===== config.mk =====
export PLATFORM = ihp-sg13g2
export DESIGN_NAME = edge_pulse_gen
export DESIGN_NICKNAME = d
export VERILOG_FILES = /design/src/rtl/edge_pulse_gen.sv
export SDC_FILE = /design/constraint.sdc
export NUM_CORES = 1
export LEC_CHECK = 0
export BUFFER_PORTS_ARGS = -buffer_cell sg13g2_buf_2
export CAP_MARGIN = 15
export CORE_AREA = 18 18 81 84
export DETAILED_ROUTE_END_ITERATION = 10
export DIE_AREA = 0 0 99 102
export PLACE_DENSITY = 0.67
export SLEW_MARGIN = 40
export SYNTH_ARGS = -nofsm -noshare
export SYNTH_HDL_FRONTEND = slang
export SYNTH_SLANG_ARGS = --single-unit

===== constraint.sdc =====
create_clock -name clock_i -period 0.8 [get_ports clock_i]
set_input_delay 0.04 -clock clock_i [delete_from_list [all_inputs] [get_ports clock_i]]
set_output_delay 0.04 -clock clock_i [all_outputs]
set_load 0.01 [all_outputs]

===== src/rtl/edge_pulse_gen.sv =====
// Multi-channel edge-to-pulse converter: sync, edge select, fixed-width pulse, sticky miss flag.
// Optional stability filter ahead of edge detection when EDGE_PULSE_DEBOUNCE_EN is defined.

module edge_pulse_lane #(
  parameter int SYNC_STAGES     = 2,
  parameter int PULSE_LEN       = 1,
  parameter int DEBOUNCE_CYCLES = 4
) (
  input  logic       clock_i,
  input  logic       reset_i,
  input  logic       din_i,
  input  logic [1:0] mode_i,
  input  logic       clear_missed_i,
  output logic       pulse_o,
  output logic       missed_o
);
  localparam int CW = $clog2(PULSE_LEN + 1);
  localparam logic [CW-1:0] LEN = CW'(PULSE_LEN);

  logic          s, lvl, prev_q, edge_det;
  logic [CW-1:0] cnt_q, cnt_d;
  logic          pulse_q, missed_q, missed_d;

  generate
    if (SYNC_STAGES == 0) begin : g_nosync
      assign s = din_i;
    end else begin : g_sync
      logic [SYNC_STAGES-1:0] sync_q;
      always_ff @(posedge clock_i) begin
        if (reset_i) sync_q <= '0;
        else         sync_q <= (sync_q << 1) | SYNC_STAGES'(din_i);
      end
      assign s = sync_q[SYNC_STAGES-1];
    end
  endgenerate

`ifdef EDGE_PULSE_DEBOUNCE_EN
  localparam int DW = $clog2(DEBOUNCE_CYCLES + 1);
  logic          f_q;
  logic [DW-1:0] dcnt_q;
  // f follows s only after DEBOUNCE_CYCLES consecutive disagreeing samples
  always_ff @(posedge clock_i) begin
    if (reset_i) begin
      f_q    <= 1'b0;
      dcnt_q <= '0;
    end else if (s == f_q) begin
      dcnt_q <= '0;
    end else if (dcnt_q == DW'(DEBOUNCE_CYCLES - 1)) begin
      f_q    <= s;
      dcnt_q <= '0;
    end else begin
      dcnt_q <= dcnt_q + DW'(1);
    end
  end
  assign lvl = f_q;
`else
  generate
    if (DEBOUNCE_CYCLES < 0) begin : g_unused_db
    end
  endgenerate
  assign lvl = s;
`endif

  always_comb begin
    case (mode_i)
      2'b00:   edge_det = lvl & ~prev_q;
      2'b01:   edge_det = ~lvl & prev_q;
      2'b10:   edge_det = lvl ^ prev_q;
      default: edge_det = 1'b0;
    endcase
  end

  // pulse_q mirrors (cnt != 0) in the same cycle, so edges on the last pulse cycle are dropped
  always_comb begin
    cnt_d    = cnt_q;
    missed_d = clear_missed_i ? 1'b0 : missed_q;
    if (edge_det && !pulse_q)  cnt_d = LEN;
    else if (cnt_q != '0)      cnt_d = cnt_q - CW'(1);
    if (edge_det && pulse_q)   missed_d = 1'b1;
  end

  always_ff @(posedge clock_i) begin
    if (reset_i) begin
      prev_q   <= 1'b0;
      cnt_q    <= '0;
      pulse_q  <= 1'b0;
      missed_q <= 1'b0;
    end else begin
      prev_q   <= lvl;
      cnt_q    <= cnt_d;
      pulse_q  <= (cnt_d != '0);
      missed_q <= missed_d;
    end
  end

  assign pulse_o  = pulse_q;
  assign missed_o = missed_q;
endmodule

module edge_pulse_gen #(
  parameter int CHANNELS        = 4,
  parameter int SYNC_STAGES     = 2,
  parameter int PULSE_LEN       = 1,
  parameter int DEBOUNCE_CYCLES = 4
) (
  input  logic                clock_i,
  input  logic                reset_i,
  input  logic [CHANNELS-1:0] din_i,
  input  logic [1:0]          mode_i,
  input  logic                clear_missed_i,
  output logic [CHANNELS-1:0] pulse_o,
  output logic [CHANNELS-1:0] missed_o
);
  generate
    for (genvar g = 0; g < CHANNELS; g++) begin : g_ch
      edge_pulse_lane #(
        .SYNC_STAGES    (SYNC_STAGES),
        .PULSE_LEN      (PULSE_LEN),
        .DEBOUNCE_CYCLES(DEBOUNCE_CYCLES)
      ) u_lane (
        .clock_i       (clock_i),
        .reset_i       (reset_i),
        .din_i         (din_i[g]),
        .mode_i        (mode_i),
        .clear_missed_i(clear_missed_i),
        .pulse_o       (pulse_o[g]),
        .missed_o      (missed_o[g])
      );
    end
  endgenerate
endmodule

===== ihp-sg13g2_excerpts/config.mk =====
# Excerpt of ihp-sg13g2/config.mk
# A value set with ?= is a default, which the design's own settings replace.
export DONT_USE_CELLS += \
sg13g2_lgcp_1 \
sg13g2_sighold \
sg13g2_slgcp_1 \
sg13g2_dfrbp_2
export MIN_ROUTING_LAYER    ?= Metal2
export MAX_ROUTING_LAYER    ?= Metal5

===== ihp-sg13g2_excerpts/tech.lef =====
# Excerpt of ihp-sg13g2/lef/sg13g2_tech.lef
LAYER Metal2
  TYPE ROUTING ;
  DIRECTION VERTICAL ;
  PITCH 0.48 ;
  WIDTH 0.20 ;
END Metal2
LAYER Metal3
  TYPE ROUTING ;
  DIRECTION HORIZONTAL ;
  PITCH 0.42 ;
  WIDTH 0.20 ;
END Metal3
LAYER Metal4
  TYPE ROUTING ;
  DIRECTION VERTICAL ;
  PITCH 0.48 ;
  WIDTH 0.20 ;
END Metal4
LAYER Metal5
  TYPE ROUTING ;
  DIRECTION HORIZONTAL ;
  PITCH 0.42 ;
  WIDTH 0.20 ;
END Metal5
# Excerpt of ihp-sg13g2/lef/sg13g2_stdcell.lef
SITE CoreSite
  CLASS CORE ;
  SIZE 0.48 BY 3.78 ;
END CoreSite

===== ihp-sg13g2_excerpts/setRC.tcl =====
# Excerpt of ihp-sg13g2/setRC.tcl
# Resistance in kohm and capacitance in pF, per um of wire. Final timing uses extracted values instead.
set_layer_rc -layer Metal2 -resistance 2.53519E-03 -capacitance 1.69121E-04
set_layer_rc -layer Metal3 -resistance 1.54329E-03 -capacitance 1.82832E-04
set_layer_rc -layer Metal4 -resistance 6.31424E-04 -capacitance 1.66454E-04
set_layer_rc -layer Metal5 -resistance 6.84051E-04 -capacitance 8.57431E-05
set_wire_rc -signal -resistance 2.07259E-03 -capacitance 1.73072E-04
set_wire_rc -clock -resistance 2.48603E-03 -capacitance 1.44812E-04

===== ihp-sg13g2_excerpts/cells.lib =====
/* Parts of the Liberty data used for synthesis and timing (excerpt, values as in the source). It
   holds, for a selection of cell families, the type with the most instances after synthesis (run
   1). It also covers part of the worst setup path after synthesis (run 1). Delay tables are given
   for some arcs of that path, cut to the rows and columns near its slews and loads. Of an arc's
   conditions, only those that set its delay on the path are kept. Other cells, attributes and
   tables are omitted. */
/* ihp-sg13g2/lib/sg13g2_stdcell_typ_1p20V_25C.lib */
library (sg13g2_stdcell_typ_1p20V_25C) {
  delay_model : table_lookup;
  capacitive_load_unit (1,pf);
  leakage_power_unit : "1pW";
  time_unit : "1ns";
  voltage_unit : "1V";
  nom_temperature : 25;
  nom_voltage : 1.2;
  operating_conditions (sg13g2_stdcell_typ_1p20V_25C) {
    process : 1;
    temperature : 25;
    voltage : 1.2;
  }
  lu_table_template (TIMING_DELAY_7x7ds1) {
    variable_1 : input_net_transition;
    variable_2 : total_output_net_capacitance;
  }
  cell (sg13g2_a21oi_1) {
    area : 9.072;
    cell_leakage_power : 114.477;
    pin (Y) {
      direction : "output";
      function : "!((A1*A2)+B1)";
    }
    pin (A1) {
      direction : "input";
      capacitance : 0.00301392;
    }
    pin (A2) {
      direction : "input";
      capacitance : 0.00304949;
    }
    pin (B1) {
      direction : "input";
      capacitance : 0.00287829;
    }
  }
  cell (sg13g2_a22oi_1) {
    area : 10.8486;
    pin (Y) {
      direction : "output";
      function : "!((A1*A2)+(B1*B2))";
      timing () {
        related_pin : "A2";
        timing_sense : negative_unate;
        timing_type : combinational;
        when : "(A1 * B1)";
        cell_fall (TIMING_DELAY_7x7ds1) {
          index_1 ("0.0186, 0.0966");
          index_2 ("0.001, 0.0234");
          values ( \
            "0.0483823, 0.143352", \
            "0.0785711, 0.180684" \
          );
        }
      }
    }
    pin (A1) {
      direction : "input";
      capacitance : 0.00310361;
    }
    pin (A2) {
      direction : "input";
      capacitance : 0.00309569;
    }
    pin (B1) {
      direction : "input";
      capacitance : 0.00303787;
    }
    pin (B2) {
      direction : "input";
      capacitance : 0.00301539;
    }
  }
  cell (sg13g2_and2_1) {
    area : 9.072;
    cell_leakage_power : 137.61;
    pin (X) {
      direction : "output";
      function : "(A*B)";
    }
    pin (A) {
      direction : "input";
      capacitance : 0.00254256;
    }
    pin (B) {
      direction : "input";
      capacitance : 0.00253612;
    }
  }
  cell (sg13g2_buf_1) {
    area : 7.2576;
    cell_leakage_power : 110.317;
    pin (X) {
      direction : "output";
      function : "A";
    }
    pin (A) {
      direction : "input";
      capacitance : 0.00226339;
    }
  }
  cell (sg13g2_dfrbpq_1) {
    area : 48.9888;
    cell_leakage_power : 510.516;
    pin (Q) {
      direction : "output";
      function : "IQ";
      timing () {
        related_pin : "CLK";
        timing_sense : non_unate;
        timing_type : rising_edge;
        cell_rise (TIMING_DELAY_7x7ds1) {
          index_1 ("0.0186, 0.0966");
          index_2 ("0.001, 0.0234, 0.039");
          values ( \
            "0.156312, 0.221556, 0.264872", \
            "0.193883, 0.259702, 0.303134" \
          );
        }
      }
    }
    pin (CLK) {
      direction : "input";
      capacitance : 0.00276968;
    }
    pin (D) {
      direction : "input";
      capacitance : 0.00141962;
    }
    pin (RESET_B) {
      direction : "input";
      capacitance : 0.00508666;
    }
    ff (IQ,IQN) {
      clear : "RESET_B'";
      clocked_on : "CLK";
      next_state : "D";
    }
  }
  cell (sg13g2_nor2b_1) {
    area : 9.072;
    cell_leakage_power : 130.258;
    pin (Y) {
      direction : "output";
      function : "!(A+!B_N)";
      timing () {
        related_pin : "B_N";
        timing_sense : positive_unate;
        timing_type : combinational;
        cell_rise (TIMING_DELAY_7x7ds1) {
          index_1 ("0.0186, 0.0966");
          index_2 ("0.001, 0.0234");
          values ( \
            "0.0718906, 0.203199", \
            "0.105429, 0.236985" \
          );
        }
      }
    }
    pin (A) {
      direction : "input";
      capacitance : 0.00292348;
    }
    pin (B_N) {
      direction : "input";
      capacitance : 0.00226593;
    }
  }
  cell (sg13g2_nor3_1) {
    area : 9.072;
    pin (Y) {
      direction : "output";
      function : "!(A+B+C)";
      timing () {
        related_pin : "C";
        timing_sense : negative_unate;
        timing_type : combinational;
        cell_rise (TIMING_DELAY_7x7ds1) {
          index_1 ("0.0186, 0.0966");
          index_2 ("0.001, 0.0234, 0.039");
          values ( \
            "0.05497, 0.255903, 0.392517", \
            "0.079928, 0.28532, 0.42247" \
          );
        }
      }
    }
    pin (A) {
      direction : "input";
      capacitance : 0.00301098;
    }
    pin (B) {
      direction : "input";
      capacitance : 0.00302226;
    }
    pin (C) {
      direction : "input";
      capacitance : 0.00289876;
    }
  }
}

-- Yosys cells after proc, flatten, opt, wreduce, memory -nomap -nowiden
Index checks and enable logic that the tools add are counted.
- register bits: 20
- add/sub/neg operators: 4
- eq/ne operators: 2
- mux-type cells: 17
- bitwise gates (word level): 24
- reductions and logical operators: 17
- operators by type and width (kind ; count):
    two-way mux 1 bit ; 13
    case mux 1 bit (3 select lines) ; 4
    bitwise AND 1 bit ; 8
    logical AND 1 bit ; 8
    NOT 1 bit ; 8
    OR 2 x 1 -> 2 bit ; 4
    nonzero test 2 bit ; 4
    logical NOT 1 bit ; 4
    subtractor 1 bit, second input constant ; 4
    bitwise XOR 1 bit ; 4
    == test 2 x 1 -> 1 bit, second input constant ; 1
    == test 2 bit, second input constant ; 1
    logical NOT 2 bit ; 1

-- Depth between registers and ports, before layout
Gate-level depths: netlist (run 1).
- depth in word-level cells: 5
- mapped depth: 4

-- Modules after synthesis
Synthesis (run 1) repeated with hierarchy kept, for this count alone.
- cell total of the unflattened synthesis: 72
- area, all modules: 1451.4 um^2
- by module, submodules not included (module ; instances ; cells each ; area each (um^2) ; sequential area each (um^2)):
    edge_pulse_lane ; 4 ; 18 ; 362.8 ; 244.9

-- Worst setup path after synthesis (run 1)
Ideal clock, no wire load.
- path type: reg2reg
- start: register g_ch[0].u_lane.g_sync.sync_q[1]
- end: register g_ch[0].u_lane.cnt_q
- arrival time: 427 ps
- data required time: 670 ps
- path slack: 244 ps
- cell stages (with the launch flop): 4
- cells stage by stage: dfrbpq_1 > nor2b_1 > a22oi_1 > nor3_1
- cells in the longest elaborated chain, start to end: 5
- elaborated cells between the ends (all ways): 7
- ends and longest elaborated chain (what ; line ; source):
    start: declaration ; 28 ; logic [SYNC_STAGES-1:0] sync_q;
    start signal: assignment ; 31 ; else sync_q <= (sync_q << 1) | SYNC_STAGES'(din_i);
    NOT 1 bit ; 67 ; 2'b01: edge_det = ~lvl & prev_q;
    bitwise AND 1 bit ; 67 ;
    case mux 1 bit (3 select lines) (*) ; 65 ; case (mode_i)
    logical AND 1 bit (*) ; 77 ; if (edge_det && !pulse_q) cnt_d = LEN;
    two-way mux 1 bit (*) ; 77 ;
    end signal: assignment ; 90 ; cnt_q <= cnt_d;
    end: declaration ; 21 ; logic [CW-1:0] cnt_q, cnt_d;
Mark *: on every way between the ends. The rest lies on a longest branch, timed or not.
A chain may end at the register's enable or synchronous reset.

-- Worst setup path in the final report (run 1)
Same ends and word-level chain as after synthesis.

-- The excerpt's cells in the synthesized netlist (run 1)
- cells by type (library cell ; count ; total area (um^2)):
    nor2b_1 ; 21 ; 190.5
    dfrbpq_1 ; 20 ; 979.8
    a21oi_1 ; 10 ; 90.7
    buf_1 ; 9 ; 65.3
    a22oi_1 ; 5 ; 54.2
    and2_1 ; 3 ; 27.2
    nor3_1 ; 1 ; 9.1
    types not in the excerpt (11) ; 24 ; 234.1
    all cells ; 93 ; 1650.9

-- Cell delays on the worst setup path before layout (run 1)
Ideal clock, no wire load.
- path type: reg2reg
- launch clock arrival: 0.0000 ns
- arcs (library cell ; timing arc ; edge in and out ; input transition (ns) ; fanout ; load (pF) ; cell delay (ns) ; arrival at the output (ns)):
    dfrbpq_1 ; CLK to Q ; rise to rise ; 0.0000 ; 3 ; 0.0076 ; 0.1665 ; 0.1665
    nor2b_1 ; B_N to Y ; rise to rise ; 0.0424 ; 2 ; 0.0063 ; 0.1134 ; 0.2799
    a22oi_1 ; A2 to Y ; rise to fall ; 0.0717 ; 1 ; 0.0028 ; 0.0771 ; 0.3569
    nor3_1 ; C to Y ; fall to rise ; 0.0527 ; 1 ; 0.0014 ; 0.0696 ; 0.4265
- arrival time: 0.4265 ns
- data required time: 0.6702 ns
- path slack: 0.2436 ns

==> results of run 1 <==
-- power by group through the flow --
stage	clock network, µW	logic (µW)	registers, µW
after floorplan	0	71.8	1400
after global placement	0	88.4	1410
after detailed placement	0	91.0	1410
after CTS	341	103	1380
after global routing	383	117	1380
final	323	104	1380
-- critical path, delay by kind of cell, from the launching register on --
| kind | cells | cell delay [ns] |
|---|---|---|
| AO/OA/AOI/OAI | 1 | 0.09 |
| flip-flops | 1 | 0.20 |
| AND/OR/NAND/NOR | 2 | 0.23 |
-- routing by layer --
layer,vias to the layer above,global-route usage,share of wire
Metal1,364,-,-
Metal2,253,0.0931,0.57
Metal3,2,0.0550,0.42
Metal4,0,0,0.0022
Metal5,-,0,0
-- registers in the layout, indices dropped and copies added (netlist names) --
name	count
g_ch.u_lane.cnt_q	4
g_ch.u_lane.g_sync.sync_q	8
g_ch.u_lane.missed_o	4
g_ch.u_lane.prev_q	4
-- Yosys cell counts, drive strengths merged (3+ instances only) --
cell / number
a21oi: 10
a22oi: 5
and2: 3
buf: 11
dfrbpq: 20
inv: 3
nand2: 3
nor2: 6
nor2b: 22
o21ai: 3
or2: 3
-- through the flow --
stage	area, µm²	utilization	cells	worst slack (ns)
after floorplan	1790	-	112	0.244
after CTS	1960	0.488	130	0.156
after detailed placement	1850	0.460	121	0.151
after global routing	1960	0.488	130	0.107
final	1960	0.488	130	0.154
after global placement	1850	0.460	121	0.201
-- repair_timing --
item / 4_1_cts / 5_1_grt
setup buffers: 0 / 0
gates resized for setup: 0 / 0
hold buffers: 4 / 0
hold endpoints to repair: 4 / 0
-- cells in the final DEF, fill, tap and decap left out, drive strengths merged --
cell,count
a21oi,10
inv,3
nor2,6
dlygate4sd3,4
nor2b,22
a22oi,5
and2,3
nand2,3
tiehi,20
buf,25
xor2,1
o21ai,3
nand3,1
or2,3
dfrbpq,20
nor3,1
-- area by class of cell --
class,count,share of cell area
Clock buffer,5,0.0232
Multi-Input combinational cell,58,0.270
Timing Repair Buffer,24,0.123
Inverter,3,0.00835
Tie cell,20,0.0742
Sequential cell,20,0.501
-- logic make-up (layout without fill, tap and decap cells) --
kind of cell,Yosys count,after routing,share of synthesized area
AND/OR/NAND/NOR,39,39,0.207
flip-flops,20,20,0.593
AO/OA/AOI/OAI,18,18,0.104
buffers and inverters,14,32,0.0824
other,1,20,0.00440
XOR/XNOR,1,1,0.00879
-- worst max path at each step --
stage                                               startpoint                              endpoint  slack (ns)  cells past startpoint
floorplan           g_ch[0].u_lane.g_sync.sync_q[1]$_SDFF_PP0_       g_ch[0].u_lane.cnt_q$_SDFF_PP0_        0.24                      3
global placement    g_ch[0].u_lane.g_sync.sync_q[1]$_SDFF_PP0_       g_ch[0].u_lane.cnt_q$_SDFF_PP0_        0.20                      3
detailed placement                                   mode_i[0]  g_ch[3].u_lane.missed_o$_SDFFE_PP0P_        0.15                      5
CTS                 g_ch[0].u_lane.g_sync.sync_q[1]$_SDFF_PP0_       g_ch[0].u_lane.cnt_q$_SDFF_PP0_        0.16                      3
global route        g_ch[0].u_lane.g_sync.sync_q[1]$_SDFF_PP0_       g_ch[0].u_lane.cnt_q$_SDFF_PP0_        0.11                      3
finish              g_ch[0].u_lane.g_sync.sync_q[1]$_SDFF_PP0_       g_ch[0].u_lane.cnt_q$_SDFF_PP0_        0.15                      3
==> metrics.log, run 1 <==
[metrics] run status: complete, no violations
[metrics] per-cell via count in the routed design: 4.76
[metrics] pin count of the biggest net entering global routing: 9
[metrics] HPWL after detailed placement: 1.75 mm
[metrics] Worst Hold Slack: 0.0211 ns
[metrics] overall power consumption: 1810 µW
[metrics] min Tclk post-route: 0.646 ns
[metrics] total power density per cell area: 926 nW/µm²
[metrics] Clock Skews: 0.00737 ns
[metrics] count of filler cells inserted in the layout: 251
[metrics] critical path fanouts, max: 3
[metrics] Hold Fails Final Rpt: 0
[metrics] Final Setup Violations: 0
[metrics] Metal3 layer wire length in the routed design: 970 µm
[metrics] library cell occupying the most area in the post-synthesis netlist: dfrbpq_1
[metrics] post-route DRC violation count: 0
[metrics] Setup crit end kind: flop
[metrics] residual overflow from global routing: 0
[metrics] Hold Crit Class: in2reg
[metrics] die footprint: 10100 µm²
[metrics] most area-consuming cells after synthesis: dfrbpq_1, nor2b_1, a21oi_1
[metrics] total length of routed wires: 2.29 mm
[metrics] slowest cell on the critical path: dfrbpq_1
[metrics] number of cells on the worst reg-to-reg path: 3
[metrics] H-tree lvl count: 2
[metrics] fraction of power consumed by the clock network: 0.179
[metrics] Area Overhead vs Synth: 18.5%
[metrics] die span in y: 102 µm
[metrics] worst rel slew slack: 0.952
[metrics] average instance area after synthesis: 17.8 µm²
[metrics] Clock Latency Late Sink: 0.20 ns
[metrics] gate count after technology mapping: 93
[metrics] CTS Root Buffer Type: buf_2
[metrics] number of max-cap violations: 0
[metrics] share of the synthesized area in the top cell type: 0.593
[metrics] VDD IR max: 7.06 mV
[metrics] Clock Path Buffers: 2
[metrics] leading register cell type out of synthesis: dfrbpq_1
[metrics] slew at the pin with the worst max-slew slack: 0.121 ns
[metrics] Initial DRC Count: 29
[metrics] vias in the first global route: 665
[metrics] warning count from the yosys run: 1
[metrics] area taken by flip-flops and latches: 980 µm²
[metrics] post-route Metal2 wirelength: 1.31 mm
[metrics] antenna diode instance count: 0
[metrics] via count: 619
[metrics] global placement routability congestion: 0.464
[metrics] number of library cell types mapped by synthesis: 18
[metrics] Multi-input gate area: 528 µm²
[metrics] wire length of the first global-routing pass: 3.76 mm
[metrics] hold path depth: 2
[metrics] post-CTS clock slew at the launch and capture registers of the worst setup and hold paths: 0.05 ns
[metrics] delay contributed by the slowest stage of the critical path: 0.20 ns
[metrics] fin crit share: 0.807
[metrics] TAP cells: 0
[metrics] Routed wire per std cell: 17.6 µm
[metrics] setup repair after global routing missed its margin: false
[metrics] CP Launch Type: flop
[metrics] initial antenna violation count: 0
[metrics] clock tree from TritonCTS: built
[metrics] Worst R2R Setup Slack: 0.15 ns
[metrics] Total Neg Setup Slack: 0 ns
[metrics] share of final-layout standard cells stronger than drive strength 1: 0.177
[metrics] part of the power in combinational logic: 0.057
[metrics] overall fraction of global-route tracks in use: 0.0361
[metrics] total I/O pin count: 17
[metrics] total count of max-transition violations in the final report: 0
[metrics] Max Fclk: 1550 MHz
[metrics] net switching power: 258 µW
[metrics] switching fraction of total power: 0.142
[metrics] number of rows in the core area: 17
[metrics] antenna viol nets, final: 0
[metrics] chain of cells forming the critical path: nor2b_1 -> a22oi_1 -> nor3_1
[metrics] area inside the core boundary: 4010 µm²
[metrics] Inserted Clock Buffers: 5
[metrics] starting density of the core: 0.412
[metrics] cell area after synthesis: 1650 µm²
[metrics] post-synthesis sequential element count: 20
[metrics] worst hold path startpoint: reset_i
[metrics] sequential share of power: 0.764
[metrics] number of max-fanout violations in the final report: 0
[metrics] Min-Delay Endpoint: g_ch[2].u_lane.prev_q$_SDFF_PP0_
[metrics] number of input and output port buffers inserted: 16
[metrics] Crit path required time: 0.86 ns
[metrics] Leakage: 0.132 µW
[metrics] chip width: 99 µm
[metrics] signal arrival time at the worst endpoint: 0.71 ns
[metrics] first-pass iteration count of the detailed router: 3
[metrics] share of synthesized area occupied by flip-flops and latches: 0.593
[metrics] Int Pwr: 1550 µW
[metrics] Sink Count: 20
[metrics] Metal4 Wirelength: 5 µm
[metrics] number of nets in the layout: 141
[metrics] worst r2r src: g_ch[0].u_lane.g_sync.sync_q[1]$_SDFF_PP0_
[metrics] Reg-to-Reg End: g_ch[0].u_lane.cnt_q$_SDFF_PP0_
[metrics] category of the most critical setup path: reg2reg
No activity file was read; power rests on OpenSTA's default activity.
==> run 2: changes to the inputs <==
PLACE_DENSITY = not set   (was 0.67)
==> run 2 against run 1 <==
Flip-flop and latch count did not move; first-iteration DRC count is 28% higher; cell area increased by 0.37%; power is essentially flat; worst setup slack worse by 0.027 ns; largest power group unchanged; highest routed layer unchanged.
==> metrics.log, run 2 (synthesized netlist as in run 1, its figures left out) <==
[metrics] flip-flop count of the largest register after layout: 8 (unchanged)
[metrics] Crit path required time: 0.86 ns (about the same)
[metrics] cts-stage hold buffer count: 4 (unchanged)
[metrics] per-cell via count in the routed design: 4.88 (+2.6%)
[metrics] antenna diode instance count: 0 (unchanged)
[metrics] worst path setup slack after routing: 0.128 ns (-0.0269 ns)
[metrics] Setup crit end kind: flop
[metrics] first element of the critical path: g_ch[3].u_lane.prev_q$_SDFF_PP0_
[metrics] Worst R2R Setup Slack: 0.13 ns (-0.03 ns)
[metrics] slowest cell on the critical path: dfrbpq_1
[metrics] number of setup buffers added after CTS: 0 (unchanged)
[metrics] Worst Hold Slack: 0.117 ns (+0.0956 ns)
[metrics] post-CTS clock slew at the launch and capture registers of the worst setup and hold paths: 0.05 ns (about the same)
[metrics] Hold Crit Class: in2reg
[metrics] total count of max-transition violations in the final report: 0 (unchanged)
[metrics] CP Launch Type: flop
[metrics] chip width: 99 µm (unchanged)
[metrics] clock tree from TritonCTS: built
[metrics] Reg-to-Reg End: g_ch[3].u_lane.cnt_q$_SDFF_PP0_
[metrics] Leakage: 0.132 µW (-0.13%)
[metrics] vias in the first global route: 676 (+1.7%)
[metrics] Clock Skews: 0.00785 ns (+0.000481 ns)
[metrics] via count: 635 (+2.6%)
[metrics] delay contributed by the slowest stage of the critical path: 0.20 ns (about the same)
[metrics] Post-CTS Resized: 0 (unchanged)
[metrics] antenna viol nets, final: 0 (unchanged)
[metrics] Routed wire per std cell: 17.5 µm (-0.61%)
[metrics] CTS Root Buffer Type: buf_2
[metrics] post-route DRC violation count: 0 (unchanged)
[metrics] Clock Latency Late Sink: 0.19 ns (about the same)
[metrics] die footprint: 10100 µm² (unchanged)
[metrics] starting density of the core: 0.412 (unchanged)
[metrics] DP Worst Slack: 0.125 ns (-0.0264 ns)
[metrics] Max Fclk: 1490 MHz (-4.0%)
[metrics] worst r2r src: g_ch[3].u_lane.prev_q$_SDFF_PP0_
[metrics] number of nets in the layout: 141 (unchanged)
[metrics] worst rel slew slack: 0.942 (-0.00972)
[metrics] first-pass iteration count of the detailed router: 2 (-1)
[metrics] number of max-fanout violations in the final report: 0 (unchanged)
[metrics] Inserted Clock Buffers: 5 (unchanged)
[metrics] TAP cells: 0 (unchanged)
[metrics] overall fraction of global-route tracks in use: 0.0371 (+0.00104)
[metrics] number of rows in the core area: 17 (unchanged)
[metrics] HPWL after detailed placement: 1.76 mm (+0.99%)
[metrics] run status: complete, no violations
[metrics] fin crit share: 0.841 (+0.0337)
[metrics] residual overflow from global routing: 0 (unchanged)
[metrics] VDD IR max: 5.72 mV (-19%)
[metrics] die span in y: 102 µm (unchanged)
[metrics] Initial DRC Count: 37 (+28%)
[metrics] Final Setup Violations: 0 (unchanged)
[metrics] Total Neg Setup Slack: 0 ns (unchanged)
[metrics] chain of cells forming the critical path: nor2b_1 -> nand2_1 -> a21oi_1
[metrics] largest register by flop count: g_ch.u_lane.g_sync.sync_q
[metrics] initial antenna violation count: 0 (unchanged)
[metrics] global placement routability congestion: 0.458 (-1.3%)
[metrics] critical path fanouts, max: 3 (unchanged)
[metrics] setup repair after global routing missed its margin: false
[metrics] Area Overhead vs Synth: 18.9%
[metrics] H-tree lvl count: 2 (unchanged)
[metrics] number of cells on the worst reg-to-reg path: 3 (unchanged)
[metrics] Min-Delay Endpoint: g_ch[1].u_lane.missed_o$_SDFFE_PP0P_
[metrics] area inside the core boundary: 4010 µm² (unchanged)
[metrics] commonest non-fill, non-tap cells in the layout: nor2b_1, buf_2, dfrbpq_1, tiehi, a21oi_1
[metrics] slew at the pin with the worst max-slew slack: 0.145 ns (+0.0244 ns)
[metrics] share of final-layout standard cells stronger than drive strength 1: 0.169 (-0.00769)
[metrics] Hold Fails Final Rpt: 0 (unchanged)
[metrics] signal arrival time at the worst endpoint: 0.73 ns (+0.02 ns)
[metrics] total I/O pin count: 17 (unchanged)
[metrics] total power density per cell area: 923 nW/µm² (-0.33%)
[metrics] category of the most critical setup path: reg2reg
[metrics] min Tclk post-route: 0.672 ns (+0.0269 ns)
[metrics] pin count of the biggest net entering global routing: 9 (unchanged)
[metrics] total length of routed wires: 2.28 mm (-0.61%)
[metrics] Clock Path Buffers: 2 (unchanged)
[metrics] worst hold path startpoint: clear_missed_i
[metrics] hold path depth: 4 (+2)
[metrics] number of input and output port buffers inserted: 16 (unchanged)
[metrics] Sink Count: 20 (unchanged)
[metrics] wire length of the first global-routing pass: 3.94 mm (+4.8%)
[metrics] number of max-cap violations: 0 (unchanged)
run 2: cell count changes in the layout (fill, tap and decap cells not counted), sizes merged:
cell	previous run	this run
buf	25	24
dlygate4sd3	4	5
run 2: critical path, delay by kind of cell, from the launching register on:
kind / cells / cell delay [ns]
AND/OR/NAND/NOR: 2 / 0.23
AO/OA/AOI/OAI: 1 / 0.11
flip-flops: 1 / 0.20
run 2: through the flow:
stage / cells / instance area [µm²] / total power, µW / utilization
final: 130 / 1960 / 1810 / 0.490
after global routing: 130 / 1960 / 1880 / 0.490
after CTS: 129 / 1950 / 1820 / 0.486
after detailed placement: 120 / 1840 / 1500 / 0.458
after global placement: 120 / 1840 / 1490 / 0.458
after floorplan: 112 / 1790 / 1480 / -
run 2: worst max path at each step:
| stage | end | slack (ns) | cells after the start |
|---|---|---|---|
| detailed placement | g_ch[3].u_lane.cnt_q$_SDFF_PP0_ | 0.12 | 5 |
| floorplan | g_ch[0].u_lane.cnt_q$_SDFF_PP0_ | 0.24 | 3 |
| global placement | g_ch[3].u_lane.missed_o$_SDFFE_PP0P_ | 0.20 | 5 |
| global route | g_ch[2].u_lane.missed_o$_SDFFE_PP0P_ | 0.08 | 3 |
| finish | g_ch[3].u_lane.cnt_q$_SDFF_PP0_ | 0.13 | 3 |
| CTS | g_ch[3].u_lane.cnt_q$_SDFF_PP0_ | 0.14 | 3 |
run 2: final cells by class:
class,instances,area [µm²]
clock buffers,5,45.4
fillers,253,2050
inverters,3,16.3
multi-input cells,58,528
flip-flops and latches,20,980
tie cells,20,145
repair buffers,24,249
run 2: power breakdown:
group	internal (µW)	total (µW)	switching, µW
Combinational	55.3	105	50.0
Clock	124	323	198
Sequential	1380	1380	9.17
Total	1550	1810	258
run 2: metal layers:
| layer | share of wire | GRT usage | up-vias | wire length, µm |
|---|---|---|---|---|
| Metal5 | 0 | 0 | - | 0 |
| Metal4 | 0.0079 | 0 | 0 | 18 |
| Metal3 | 0.38 | 0.0524 | 6 | 868 |
| Metal2 | 0.61 | 0.101 | 265 | 1390 |
| Metal1 | - | - | 364 | - |
==> run 3: changes to the inputs <==
ABC_AREA = 1   (was not set)
==> run 3 against run 2 <==
Clock-buffer cell count unchanged; non-clock buffer count is the same; flip-flop and latch count stayed put; synthesized cell count shrank 8.6%; sequential share of layout area grew 1.6 points; area after synthesis shrank 6.0%; core utilization shrank 1.5 points; critical path type unchanged; largest power group unchanged.
==> metrics.log, run 3 <==
[metrics] most used cell, CP: nand2_2
[metrics] min Tclk post-route: 0.653 ns (-0.0191 ns)
[metrics] first element of the critical path: g_ch[3].u_lane.prev_q$_SDFF_PP0_
[metrics] Crit path required time: 0.88 ns (+0.02 ns)
[metrics] worst r2r src: g_ch[3].u_lane.prev_q$_SDFF_PP0_
[metrics] leading register cell type out of synthesis: dfrbpq_1
[metrics] number of rows in the core area: 17 (unchanged)
[metrics] Routed wire per std cell: 18.0 µm (+3.1%)
[metrics] total length of routed wires: 2.22 mm (-2.5%)
[metrics] sequential share of power: 0.767 (+0.003)
[metrics] number of library cell types mapped by synthesis: 11 (-7)
[metrics] chip width: 99 µm (unchanged)
[metrics] Hold Fails Final Rpt: 0 (unchanged)
[metrics] pin count of the biggest net entering global routing: 9 (unchanged)
[metrics] capture point of the worst path: g_ch[3].u_lane.missed_o$_SDFFE_PP0P_
[metrics] post-synthesis sequential element count: 20 (unchanged)
[metrics] overall fraction of global-route tracks in use: 0.0351 (-0.00198)
[metrics] total I/O pin count: 17 (unchanged)
[metrics] setup repair after global routing missed its margin: false
[metrics] CP Launch Type: flop
[metrics] antenna viol nets, final: 0 (unchanged)
[metrics] TAP cells: 0 (unchanged)
[metrics] number of cells on the worst reg-to-reg path: 5 (+2)
[metrics] starting density of the core: 0.387 (-0.0249)
[metrics] HPWL after detailed placement: 1.72 mm (-2.2%)
[metrics] antenna diode instance count: 0 (unchanged)
[metrics] global placement routability congestion: 0.471 (+3.0%)
[metrics] share of final-layout standard cells stronger than drive strength 1: 0.276 (+0.107)
[metrics] post-CTS clock slew at the launch and capture registers of the worst setup and hold paths: 0.06 ns (about the same)
[metrics] critical path fanouts, max: 2 (-1)
[metrics] commonest non-fill, non-tap cells in the layout: buf_2, dfrbpq_1, tiehi
[metrics] leading post-synthesis cells by instance count: dfrbpq_1, nor2b_1, nand2_1
[metrics] part of the power in combinational logic: 0.053 (-0.005)
[metrics] Clock Skews: 0.00433 ns (-0.00352 ns)
[metrics] largest register by flop count: g_ch.u_lane.g_sync.sync_q
[metrics] CTS Root Buffer Type: buf_2
[metrics] warning count from the yosys run: 1 (unchanged)
[metrics] delay contributed by the slowest stage of the critical path: 0.20 ns (about the same)
[metrics] number of max-fanout violations in the final report: 0 (unchanged)
[metrics] average instance area after synthesis: 18.3 µm² (+2.8%)
[metrics] share of the synthesized area in the top cell type: 0.632 (+0.0381)
[metrics] VDD IR max: 5.10 mV (-11%)
[metrics] vias in the first global route: 594 (-12%)
[metrics] most instantiated library cell after synthesis: dfrbpq_1
[metrics] Clock Path Buffers: 2 (unchanged)
[metrics] residual overflow from global routing: 0 (unchanged)
[metrics] library cell occupying the most area in the post-synthesis netlist: dfrbpq_1
[metrics] H-tree lvl count: 2 (unchanged)
[metrics] flip-flop count of the largest register after layout: 8 (unchanged)
[metrics] share of synthesized area occupied by flip-flops and latches: 0.632 (+0.0381)
[metrics] switching fraction of total power: 0.141 (-0.000603)
[metrics] per-cell via count in the routed design: 4.39 (-10%)
[metrics] Final Setup Violations: 0 (unchanged)
[metrics] slowest cell on the critical path: dfrbpq_1
[metrics] number of input and output port buffers inserted: 16 (unchanged)
[metrics] worst hold path startpoint: reset_i
[metrics] area inside the core boundary: 4010 µm² (unchanged)
[metrics] chain of cells forming the critical path: nor2b_1 -> nand2_1 -> nand2_2 -> nand2_2 -> a21oi_2
[metrics] run status: complete, no violations
[metrics] commonest non-fill, non-tap cell in the layout: buf_2
[metrics] dominant delay contributor by cell family on the critical path: simple AND/OR/NAND/NOR gates
[metrics] number of nets in the layout: 134 (-5.0%)
[metrics] Total Neg Setup Slack: 0 ns (unchanged)
[metrics] Sink Count: 20 (unchanged)
[metrics] fraction of power consumed by the clock network: 0.180 (+0.002)
[metrics] total power density per cell area: 948 nW/µm² (+2.7%)
[metrics] initial antenna violation count: 0 (unchanged)
[metrics] die footprint: 10100 µm² (unchanged)
[metrics] number of max-cap violations: 0 (unchanged)
[metrics] Clock Latency Late Sink: 0.20 ns (about the same)
[metrics] wire length of the first global-routing pass: 3.59 mm (-9.0%)
[metrics] total count of max-transition violations in the final report: 0 (unchanged)
[metrics] gate count after technology mapping: 85 (-8.6%)
[metrics] first-pass iteration count of the detailed router: 4 (+2)
[metrics] Int Pwr: 1550 µW (-0.36%)
[metrics] Reg-to-Reg End: g_ch[3].u_lane.missed_o$_SDFFE_PP0P_
[metrics] Max Fclk: 1530 MHz (+2.9%)
[metrics] cell depth of the worst setup path: 5 (+2)
[metrics] combined buffer and inverter count along the critical path: 0 (unchanged)
[metrics] net switching power: 255 µW (-0.85%)
[metrics] Hold Crit Class: in2reg
[metrics] core occupancy in the finished layout: 0.475 (-0.0149)
[metrics] Setup crit end kind: flop
[metrics] signal arrival time at the worst endpoint: 0.73 ns (about the same)
[metrics] Initial DRC Count: 18 (-51%)
[metrics] Leakage: 0.140 µW (+5.6%)
[metrics] slew at the pin with the worst max-slew slack: 0.144 ns (-0.00107 ns)
[metrics] most area-consuming cells after synthesis: dfrbpq_1, nor2b_1, nand2_1
[metrics] clock tree from TritonCTS: built
[metrics] post-route DRC violation count: 0 (unchanged)
[metrics] die span in y: 102 µm (unchanged)
[metrics] worst rel slew slack: 0.943 (about the same)
[metrics] fin crit share: 0.817 (-0.0239)
[metrics] Area Overhead vs Synth: 22.7%
[metrics] Worst R2R Setup Slack: 0.15 ns (+0.02 ns)
[metrics] cell area after synthesis: 1550 µm² (-6.0%)
[metrics] via count: 540 (-15%)
[metrics] category of the most critical setup path: reg2reg
[metrics] Inserted Clock Buffers: 5 (unchanged)
run 3: cell count changes in the layout (fill, tap and decap cells not counted), sizes merged:
cell         delta
nand2          +17
buf             +1
a22oi           -5
nand3           -1
or2             -3
nor2            +2
dlygate4sd3     -1
a21oi           -6
nor3            -1
inv             -2
nor2b           -6
o21ai           -3
and2            +1
run 3: area by class of cell:
type | count | area [µm²]
repair buffers | 24 | 241
tie cells | 20 | 145
fillers | 242 | 2110
multi-input cells | 53 | 486
flip-flops and latches | 20 | 980
clock buffers | 5 | 45.4
inverters | 1 | 5.44
run 3: repair_timing:
action                                 4_1_cts  5_1_grt
resized for setup                            0        0
hold buffers                                 4        0
setup buffers                                0        0
endpoints found under the hold margin        4        0
run 3: worst min path at each step:
stage                                                       to  slack (ns)  cells after the start
CTS                 g_ch[1].u_lane.g_sync.sync_q[0]$_SDFF_PP0_        0.02                      2
global route        g_ch[3].u_lane.g_sync.sync_q[1]$_SDFF_PP0_        0.02                      2
floorplan           g_ch[0].u_lane.g_sync.sync_q[0]$_SDFF_PP0_        0.13                      1
detailed placement  g_ch[1].u_lane.g_sync.sync_q[0]$_SDFF_PP0_        0.20                      2
finish              g_ch[1].u_lane.g_sync.sync_q[0]$_SDFF_PP0_        0.02                      2
global placement    g_ch[0].u_lane.g_sync.sync_q[0]$_SDFF_PP0_        0.19                      2
run 3: metrics by stage:
step,power [µW],setup slack [ns],hold slack (ns),instances,area [µm²]
after CTS,1820,0.143,0.0214,123,1900
after global routing,1870,0.0788,0.0188,123,1900
final,1800,0.147,0.0176,123,1900
after detailed placement,1490,0.123,0.195,114,1790
after floorplan,1460,0.225,0.130,104,1690
after global placement,1490,0.149,0.194,114,1790
run 3: power groups by stage:
stage	Clock, µW	Combinational (µW)	Sequential (µW)
after floorplan	0	55.8	1400
after global placement	0	80.2	1410
after detailed placement	0	82.3	1410
after CTS	337	94.4	1380
after global routing	378	108	1380
final	325	95.2	1380
run 3: logic make-up (layout without fill, tap and decap cells):
group                  Yosys count  count (layout)  synth area share
AND/OR/NAND/NOR                 48              48             0.267
flip-flops                      20              20             0.632
buffers and inverters           11              30            0.0503
AO/OA/AOI/OAI                    4               4            0.0374
other                            1              20           0.00468
XOR/XNOR                         1               1           0.00936
run 3: worst reg2reg max path, stage by stage, from the launching register on:
cell      delay [ns]
dfrbpq_1        0.20
nor2b_1         0.10
nand2_1         0.07
nand2_2         0.05
nand2_2         0.06
a21oi_2         0.06
run 3: layer usage:
metal,part of all wire,wire (µm),track usage,up-vias
Metal4,0.025,55,0.00188,0
Metal1,-,-,-,324
Metal5,0,0,0,-
Metal3,0.38,833,0.0442,14
Metal2,0.60,1330,0.101,202
